### config.mk
export PLATFORM = asap7
export DESIGN_NAME = packet_mux
export DESIGN_NICKNAME = d
export VERILOG_FILES = /design/src/rtl/packet_mux.sv
export SDC_FILE = /design/constraint.sdc
export NUM_CORES = 1
export LEC_CHECK = 0
export ABC_AREA = 1
export BUFFER_PORTS_ARGS = -buffer_cell BUFx3_ASAP7_75t_R
export CAP_MARGIN = 20
export CORE_MARGIN = 1
export CORE_UTILIZATION = 53
export CORNER = BC
export CTS_CLUSTER_DIAMETER = 40
export CTS_CLUSTER_SIZE = 16
export DETAILED_ROUTE_END_ITERATION = 10
export PLACE_DENSITY = 0.89
export SETUP_SLACK_MARGIN = 10.0
export SYNTH_ARGS = -nofsm -noshare
export SYNTH_HDL_FRONTEND = slang
export SYNTH_SLANG_ARGS = --single-unit
### constraint.sdc
# times in ps, capacitances in fF
create_clock -name clk -period 620 [get_ports clk]
set_input_delay 31 -clock clk [delete_from_list [all_inputs] [get_ports clk]]
set_output_delay 31 -clock clk [all_outputs]
set_load 2 [all_outputs]
### src/rtl/packet_mux.sv
// packet_mux: wormhole N:1 packet multiplexer, round-robin HEAD arbitration, registered output.
// Optional macro PACKET_MUX_STATS_EN adds flit_cnt/pkt_cnt transfer counters.
module packet_mux #(
    parameter int NPORT = 4,
    parameter int DATAW = 66,
    parameter int VCHW  = 2
) (
    input  logic                   clk,
    input  logic                   rst,
    input  logic [NPORT*DATAW-1:0] idata,
    input  logic [NPORT-1:0]       ivalid,
    input  logic [NPORT*VCHW-1:0]  ivch,
    output logic [NPORT-1:0]       iready,
    output logic [DATAW-1:0]       odata,
    output logic                   ovalid,
    output logic [VCHW-1:0]        ovch,
    input  logic                   oready,
    output logic [NPORT-1:0]       grant
`ifdef PACKET_MUX_STATS_EN
    ,
    output logic [31:0]            flit_cnt,
    output logic [15:0]            pkt_cnt
`endif
);
    localparam int PW = $clog2(NPORT);
    localparam logic [1:0] T_NONE = 2'b00, T_HEAD = 2'b01, T_TAIL = 2'b10;
    typedef enum logic {IDLE, LOCKED} state_t;
    state_t state, state_n;
    logic [PW-1:0] rr_ptr, gidx, pick, port;
    logic pick_ok, free, take;
    logic [NPORT-1:0] cand;
    logic [DATAW-1:0] flit;
    logic [1:0] ftype;
    always_comb begin
        cand = '0;
        for (int k = 0; k < NPORT; k++)
            cand[k] = ivalid[k] && idata[k*DATAW+DATAW-2 +: 2] == T_HEAD;
    end
    // scan downward so the candidate nearest rr_ptr is the last, winning assignment
    always_comb begin
        pick = '0;
        pick_ok = 1'b0;
        for (int i = NPORT - 1; i >= 0; i--) begin
            if (cand[(int'(rr_ptr) + i) % NPORT]) begin
                pick = PW'((int'(rr_ptr) + i) % NPORT);
                pick_ok = 1'b1;
            end
        end
    end
    assign free   = !ovalid || oready;
    assign port   = state == LOCKED ? gidx : pick;
    assign flit   = idata[port*DATAW +: DATAW];
    assign ftype  = flit[DATAW-1 -: 2];
    assign take   = !rst && free && (state == LOCKED ? ivalid[port] && ftype != T_NONE : pick_ok);
    assign iready = take ? NPORT'(1) << port : '0;
    assign grant  = state == LOCKED ? NPORT'(1) << gidx : '0;
    always_comb begin
        state_n = state;
        if (take)
            state_n = state == IDLE ? LOCKED : (ftype == T_TAIL ? IDLE : LOCKED);
    end
    always_ff @(posedge clk) begin
        if (rst) begin
            state  <= IDLE;
            rr_ptr <= '0;
            gidx   <= '0;
            ovalid <= 1'b0;
            odata  <= '0;
            ovch   <= '0;
        end else begin
            state <= state_n;
            if (take && state == IDLE)
                gidx <= pick;
            if (take && state == LOCKED && ftype == T_TAIL)
                rr_ptr <= gidx == PW'(NPORT - 1) ? '0 : gidx + 1'b1;
            if (take) begin
                odata  <= flit;
                ovch   <= ivch[port*VCHW +: VCHW];
                ovalid <= 1'b1;
            end else if (oready) begin
                ovalid <= 1'b0;
            end
        end
    end
`ifdef PACKET_MUX_STATS_EN
    always_ff @(posedge clk) begin
        if (rst) begin
            flit_cnt <= '0;
            pkt_cnt  <= '0;
        end else if (ovalid && oready) begin
            flit_cnt <= flit_cnt + 1'b1;
            if (odata[DATAW-1 -: 2] == T_TAIL)
                pkt_cnt <= pkt_cnt + 1'b1;
        end
    end
`endif
endmodule

==> results_dict.tcl, run 1 <==
set metrics [dict create \
    cp.depth 14 \
    hpwl_mm 2.134 \
    cts.sinks 74 \
    drc 0 \
    cp_slowest_cell "DFFHQNx1" \
    cpPeakStageDelay_ps 76 \
    clk_pin_slew_ps 18 \
    worst-setup-path-type "reg -> out" \
    finalNetCount 1423 \
    cp_max_fo 33 \
    viasPerCell 7.303 \
    synthCells 845 \
    layout_common_cells "BUFx3 (361), AO21x1 (202), AND3x1 (138), OAI21x1 (95), INVx1 (94)" \
    die_h_um 15.18 \
    syn_nets 1124 \
    syn_area_um2 92.09 \
    internal_power_uw 1222 \
    tightest_slew_ps 232.3 \
    arrival_ps 494 \
    crit_path_end_kind "output port" \
    grt_pass1_vias 8456 \
    critPathLaunchType "register" \
    synth_seq_cells 74 \
    dr.first_iter.drc_count 282 \
    max-slew-margin-rel_pct 27.39 \
    dr_total_vias 9092 \
    slew_viol_final 0 \
    io-pin-count 356 \
    finClkSkew_ps 2.603 \
    grt_max_degree 135 \
    swShare_pct 47.40 \
    grt_setup_unrepaired "no" \
    synth.area.top_cells "DFFHQNx1 (23%), AO21x1 (19%), AND3x1 (13%)" \
    sequentialPowerShare_pct 18.6 \
    dr.pass1.iters 4 \
    fmax_mhz 1905 \
    gp_congestion 0.6021 \
    p_per_area_mw_per_mm2 19080 \
    finalCritPeriodShare_pct 84.66 \
    yosysSeqAreaShare_pct 23.43 \
    crit_path_frequent_cell "OAI21x1" \
    h-tree-depth 3 \
    drive_gt1_share_pct 34.99 \
    coreArea_um2 170.1 \
    die_x_um 15.18 \
    cts_setup_buffers 0 \
    clock_path_buffers 2 \
    cts_resized 0 \
    yosys.area.top_type "DFFHQNx1" \
    layout_commonest_cell "BUFx3" \
    io_buffer_count 355 \
    wl_m2_um 831 \
    status "finished, final reports clean" \
    wl_mm 2.747 \
    grt.overflow.total 0 \
    cts_tree "built" \
    rr_worst_depth 16 \
    hold_depth 3 \
    clk_latency_ps 48 \
    dr_wl_m3_mm 1.254 \
    ys_types 23 \
    p_total_uw 2323 \
    postCtsHoldBufs 1 \
    pwr-share-clk_pct 6.6 \
    cap_viol_max_count 0 \
    wl_m4_um 385 \
    setup-violations-final 0 \
    grt_use_total_pct 14.21 \
    required_ps 589 \
    p_comb_share_pct 74.8 \
    syn2layout_area_growth_pct 32.20 \
    die_area_um2 230.5 \
    cts_buffers 9 \
    peakVddDrop_mv 9.496 \
    routedWlPerCell_um 2.206 \
    hold_path_class "in -> reg" \
    syn_area_per_cell_um2 0.1090 \
    hold_viol 0 \
    fin_util_pct 71.59 \
    leakage_uw 0.07453 \
    start_util_pct 54.15 \
    yosysWarnings 1 \
    crit_family "compound AO/OA/AOI/OAI gates" \
    tns_ps 0 \
    rows 48 \
    switching_power_uw 1101 \
    postRouteAntennaNets 0 \
    synth_top_cell_area_share_pct 23.43 \
    antenna_cells 0 \
    cp.buffers_inverters 3 \
    crit_chain "INVx6, OAI21x1, NAND3x1, OA21x2, OAI21x1, NAND2x1, AOI21x1, INVx2, OAI21x1, NAND2x2, OAI21x1, AOI21x1, AND4x1, BUFx3" \
    cts_root_buf "BUFx4" \
    post-route-min-period_ps 524.9 \
    grt_pass1_wl_mm 4.186 \
]
==> state kept, by name, indices dropped and copies added, names as in the netlist <==
register	cells
odata	66
rr_ptr	2
ovch	2
gidx	2
state	1
ovalid	1
==> cell usage after synthesis <==
cell      number
NAND2x2        3
INVx3          1
OA21x2         4
OAI21x1       95
AO21x1       202
BUFx6f         8
BUFx2         58
NOR2x1        26
BUFx12f        7
NAND2x1       17
NAND3x1        7
AOI21x1       93
INVx1         96
XOR2x2         1
INVx6          1
AND4x1         1
INVx2          2
AND2x2         4
DFFHQNx1      74
XNOR2x1        1
NOR2x2         1
BUFx3          5
AND3x1       138
==> routing by layer <==
layer	part of all wire [%]	vias to the layer above	GRT usage (%)
M7	0	-	0
M6	0	0	0
M5	10	0	7.325
M4	14	273	5.106
M3	46	805	27.33
M2	30	4517	29.87
M1	-	3497	-
==> cell type report <==
| cell class | instances | area (um^2) |
|---|---|---|
| clock buffers | 12 | 1.866 |
| inverters | 100 | 4.534 |
| repair buffers | 366 | 32.24 |
| fillers | 984 | 48.32 |
| clock inverters | 4 | 0.3353 |
| multi-input cells | 593 | 58.39 |
| flip-flops and latches | 74 | 21.58 |
| well taps | 96 | 2.799 |
==> tightest hold or removal path: cells and delay by family <==
kind                   cells  cell delay (ps)
AO/OA/AOI/OAI              1               17
buffers and inverters      1                9
AND/OR/NAND/NOR            1                7
==> final timing paths <==
path / end / startpoint / slack, ps
worst min-delay path: ovalid / oready / 4
worst min register to register: odata[58] / odata[58] / 36
worst max-delay path: iready[2] / rr_ptr[0] / 95
worst max register to register: odata[34] / rr_ptr[0] / 135
==> metrics by stage <==
| step | hold slack (ps) | area (um^2) | std cells | worst slack (ps) |
|---|---|---|---|---|
| after floorplan | 35.13 | 92.09 | 845 | 287.5 |
| after global placement | 35.93 | 119.5 | 1228 | 157.5 |
| after detailed placement | 36.26 | 119.5 | 1228 | 151.0 |
| after CTS | 2.341 | 121.7 | 1245 | 96.92 |
| after global routing | 0.2609 | 121.7 | 1245 | 76.81 |
| final | 4.168 | 121.7 | 1245 | 95.09 |
==> power groups by stage <==
stage	combinational [uW]	clock, uW	sequential (uW)
2_1_floorplan	1480	0	423
3_3_place_gp	1700	0	439
3_5_place_dp	1710	0	441
4_1_cts	1720	155	432
5_1_grt	1800	160	438
6_report	1740	154	432
==> logic make-up (layout without fill, tap and decap cells) <==
group | after synthesis | after routing | share of synthesized area (%)
flops | 74 | 74 | 23.43
xor+xnor | 2 | 2 | 0.3642
buf+inv | 178 | 482 | 13.22
compound gates | 394 | 394 | 43.45
simple gates | 197 | 197 | 19.54
No activity file was read; power rests on OpenSTA's default activity.
==> inputs of run 2 (changes only) <==
- CORE_UTILIZATION: 53 -> 49
- PLACE_DENSITY: 0.89 -> 0.84
- clock period: 620 -> 500 ps (I/O delays scaled with it)
==> run 2 against run 1 <==
Against the previous run: setup slack worse by 24 ps; sequential share of layout area down 0.19 points; hold slack gained 4.3 ps; cell area is 1.1% higher; combinational power increased by 24%; largest cell class unchanged; largest power group unchanged.
==> results_dict.tcl, run 2 (synthesis results as in run 1) <==
set metrics [dict create \
    cts_buffers 9 \
    layout_commonest_cell "BUFx3" \
    cts_resized 0 \
    grt_pass1_wl_mm 4.176 \
    coreArea_um2 184.4 \
    die_h_um 15.71 \
    layout_common_cells "BUFx3 (372), AO21x1 (202), AND3x1 (138), OAI21x1 (95), INVx1 (94)" \
    cp_max_fo 20 \
    antenna_cells 0 \
    io-pin-count 356 \
    wl_mm 2.704 \
    max-slew-margin-rel_pct 16.67 \
    finalNetCount 1438 \
    routedWlPerCell_um 2.139 \
    fmax_mhz 2333 \
    postRouteAntennaNets 0 \
    grt_setup_unrepaired "no" \
    grt.overflow.total 0 \
    fin_util_pct 66.71 \
    grt_use_total_pct 13.07 \
    grt_pass1_vias 8433 \
    tightest_slew_ps 266.7 \
    drc 0 \
    p_per_area_mw_per_mm2 23230 \
    peakVddDrop_mv 8.307 \
    cts.sinks 74 \
    setup-violations-final 0 \
    cts_tree "built" \
    top_register "odata" \
    die_x_um 15.71 \
    viasPerCell 7.162 \
    h-tree-depth 3 \
    finClkSkew_ps 2.945 \
    die_area_um2 246.7 \
    hold_path_class "in -> reg" \
    required_ps 536 \
    slew_viol_final 0 \
    arrival_ps 465 \
    clock_path_buffers 2 \
    clk_pin_slew_ps 18 \
    clk_latency_ps 47 \
    cap_viol_max_count 0 \
    rows 50 \
    dr.first_iter.drc_count 187 \
    drive_gt1_share_pct 35.82 \
    dr.pass1.iters 4 \
    placed_area_um2 120.8 \
    status "finished, final reports clean" \
    tns_ps 0 \
    gp_congestion 0.5926 \
    finalCritPeriodShare_pct 85.72 \
    post-route-min-period_ps 428.6 \
    dr_total_vias 9053 \
    syn2layout_area_growth_pct 33.61 \
    grt_max_degree 69 \
    io_buffer_count 355 \
    worst-setup-path-type "reg -> reg" \
    hold_viol 0 \
    largest_register_ffs 66 \
    cts_root_buf "BUFx4" \
    start_util_pct 49.93 \
    leakage_uw 0.07574 \
    critPathLaunchType "register" \
    stdcell_area_um2 123.0 \
    hpwl_mm 2.159 \
    crit_path_end_kind "register" \
]
## run 2: changes by cell type in the layout (fill, tap and decap cells not counted), moves of 2 or more
cell    previous run  this run
BUFx24             2         0
BUFx6f             4         6
BUFx2              2         4
BUFx3            361       372
BUFx12             0         3
INVx3              4         2
## run 2: metal layers
metal	GRT usage, %	vias up	wire (um)
M7	0	-	0
M1	-	3528	-
M3	24.61	716	1218
M2	27.95	4532	867
M5	7.100	2	273
M6	0	2	0
M4	4.505	273	345
## run 2: power breakdown
| part | internal (uW) | leakage (uW) | switching [uW] |
|---|---|---|---|
| sequential | 435 | 0.0120 | 101 |
| combinational | 981 | 0.0621 | 1170 |
| clock | 93.1 | 0.00163 | 80.9 |
## run 2: final timing paths
| path | from | endpoint | slack, ps | cells after the start |
|---|---|---|---|---|
| worst max-delay path | rr_ptr[0] | odata[37] | 71 | 15 |
| worst min-delay path | rst | odata[65] | 8 | 4 |
| worst max register to register | rr_ptr[0] | odata[37] | 71 | 15 |
| worst min register to register | odata[12] | odata[12] | 36 | 1 |
## run 2: area by class of cell
type	count	area (um^2)
clock buffers	14	1.808
clock inverters	2	0.1750
fillers	1090	61.40
inverters	100	4.534
multi-input cells	593	58.39
flip-flops and latches	74	21.58
well taps	100	2.916
repair buffers	381	33.64
## run 2: metrics by stage
step                      std cells  power [uW]  worst slack, ps  hold slack [ps]
after global placement         1245        2666            87.09            35.83
after detailed placement       1245        2676            78.14            36.20
after CTS                      1264        2850            73.20            6.723
after global routing           1264        2957            55.46            6.270
after floorplan                 845        2357            173.5            35.13
final                          1264        2859            71.39            8.479
## run 2: critical path, cell delays in order, from the launching register on
cell	delay [ps]
DFFHQNx1	79
OAI21x1	34
NAND3x1	27
NAND2x1	11
AOI21x1	20
NOR2x1	13
OAI21x1	37
AOI21x1	13
OAI21x1	16
NAND2x2	14
INVx3	12
AOI21x1	10
OAI21x1	54
BUFx6f	36
OAI21x1	11
AOI21x1	15
## run 2: repair_timing
action | CTS | global route
setup buffers | 0 | 0
hold endpoints to repair | 6 | 0
hold buffers | 3 | 0
==> inputs of run 3 (changes only) <==
- clock period: 500 -> 420 ps (I/O delays scaled with it)
==> run 3 against run 2 <==
Against the previous run: via count up 1.3%; clock skew decreased by 0.36 ps; register-to-register slack got worse by 45 ps; first-iteration DRC count fell by 10%; sequential power is 18% higher; cell area up 0.96%; routed wire length increased by 2.3%; power up 20%; sequential cell count unchanged; combinational power is 20% higher; count of clock-buffer cells in the layout down 1; critical endpoint is now iready[2].
==> results_dict.tcl, run 3 (synthesis results as in run 1) <==
set metrics [dict create \
    finalNetCount 1449 \
    critPathLaunchType "register" \
    viasPerCell 7.201 \
    p_per_area_mw_per_mm2 27580 \
    cts_root_buf "BUFx4" \
    n_fill_cell 1054 \
    finalCritPeriodShare_pct 94.05 \
    worstSetupStartpoint "rr_ptr[0]" \
    fmax_mhz 2532 \
    leakage_uw 0.07730 \
    crit_path_end_kind "output port" \
    grt_pass1_vias 8667 \
    grt.overflow.total 0 \
    gp_congestion 0.5991 \
    grt_pass1_wl_mm 4.239 \
    peakVddDrop_mv 7.717 \
    grt_use_total_pct 13.34 \
    rows 50 \
    status "finished, final reports clean" \
    wl_m4_um 370 \
    r2r-start "rr_ptr[0]" \
    stdcell_area_um2 124.2 \
    hp-start "rst" \
    antenna_cells 0 \
    tightest_slew_ps 136.0 \
    routedWlPerCell_um 2.172 \
    hold_slack_ps 4.861 \
    crit_path_frequent_cell "OAI21x1" \
    cts_buffers 9 \
    io-pin-count 356 \
    required_ps 399 \
    cp.buffers_inverters 4 \
    cts.sinks 74 \
    cpPeakStageDelay_ps 58 \
    arrival_ps 374 \
    dr.first_iter.drc_count 168 \
    hpwl_mm 2.218 \
    hold_path_class "in -> reg" \
    drive_gt1_share_pct 36.54 \
    cts_tree "built" \
    die_x_um 15.71 \
    postRouteAntennaNets 0 \
    placed_area_um2 121.3 \
    setup-violations-final 0 \
    coreArea_um2 184.4 \
    clock_path_buffers 2 \
    drc 0 \
    fin_util_pct 67.35 \
    wl_mm 2.767 \
    dr_total_vias 9174 \
    h-tree-depth 3 \
    tns_ps 0 \
    grt_setup_unrepaired "no" \
    dr.pass1.iters 4 \
    crit_family "compound AO/OA/AOI/OAI gates" \
    clk_latency_ps 48 \
    grt_max_degree 57 \
    syn2layout_area_growth_pct 34.90 \
    cap_viol_max_count 0 \
    worst-setup-path-type "reg -> out" \
    post-route-min-period_ps 395.0 \
    clk_pin_slew_ps 17 \
    slew_viol_final 0 \
    die_h_um 15.71 \
    dr_wl_m3_mm 1.270 \
    max-slew-margin-rel_pct 57.49 \
    io_buffer_count 355 \
    crit_chain "BUFx6f, BUFx6f, OAI21x1, NAND2x1, OA21x2, OAI21x1, NAND2x1, AOI21x1, INVx2, OAI21x1, NAND2x2, OAI21x1, AOI21x1, AND4x1, BUFx3" \
    layout_common_cells "BUFx3 (380), AO21x1 (202), AND3x1 (138), OAI21x1 (95), INVx1 (94)" \
    top_register "odata" \
    wl_m2_um 847 \
    largest_register_ffs 66 \
    hold_viol 0 \
    finClkSkew_ps 2.586 \
    die_area_um2 246.7 \
    start_util_pct 49.93 \
    layout_commonest_cell "BUFx3" \
    cp_slowest_cell "DFFHQNx2" \
    cp_max_fo 8 \
]
==> run 3: cell types whose count changed in the layout (fill, tap and decap cells not counted) <==
cell and delta:
BUFx12 -2, BUFx2 -1, BUFx24 +1, BUFx3 +8
BUFx4f +1, BUFx6f +3, DFFHQNx1 -2, DFFHQNx2 +2
==> run 3: layout make-up <==
class                           instances  area [um^2]  share of cell area (%)
Multi-Input combinational cell        593        58.39                   47.01
Clock inverter                          2       0.1750                  0.1408
Clock buffer                           13        1.823                   1.467
Tap cell                              100        2.916                   2.347
Inverter                              100        4.534                   3.650
Timing Repair Buffer                  392        34.77                   27.99
Sequential cell                        74        21.61                   17.39
==> run 3: per-layer routing <==
metal  track usage, %  vias up
M1                  -     3548
M2              27.29     4604
M3              26.22      740
M4              4.874      278
M5              6.867        4
M6                  0        0
M7                  0        -
==> run 3: worst min-delay path, cell delays in order <==
cell,delay [ps]
BUFx2,10
BUFx3,15
AO21x1,12
NOR2x1,6
==> run 3: through the flow <==
stage,setup WS [ps],std cells,power (uW)
6_report,24.99,1274,3426
2_1_floorplan,95.64,845,2806
3_5_place_dp,28.38,1250,3206
4_1_cts,10.89,1268,3410
3_3_place_gp,34.26,1250,3190
5_1_grt,9.448,1274,3542
==> run 3: power by group <==
part / internal, uW / switching (uW)
logic: 1180 / 1410
clock network: 113 / 96.4
registers: 519 / 113
==> run 3: worst paths after layout <==
kind / to / slack, ps / depth (start not counted)
hold reg to reg: odata[10] / 36 / 1
setup / recovery: iready[2] / 25 / 15
hold / removal: odata[65] / 5 / 4
setup reg to reg: odata[37] / 26 / 18
==> run 3: what timing repair did <==
action | 4_1_cts | 5_1_grt
endpoints found under the hold margin | 8 | 0
hold buffers | 3 | 0
resized for setup | 1 | 1
setup buffers | 0 | 6
cloned | 0 | 0
pin swaps | 0 | 2
setup endpoints to repair | 4 | 4
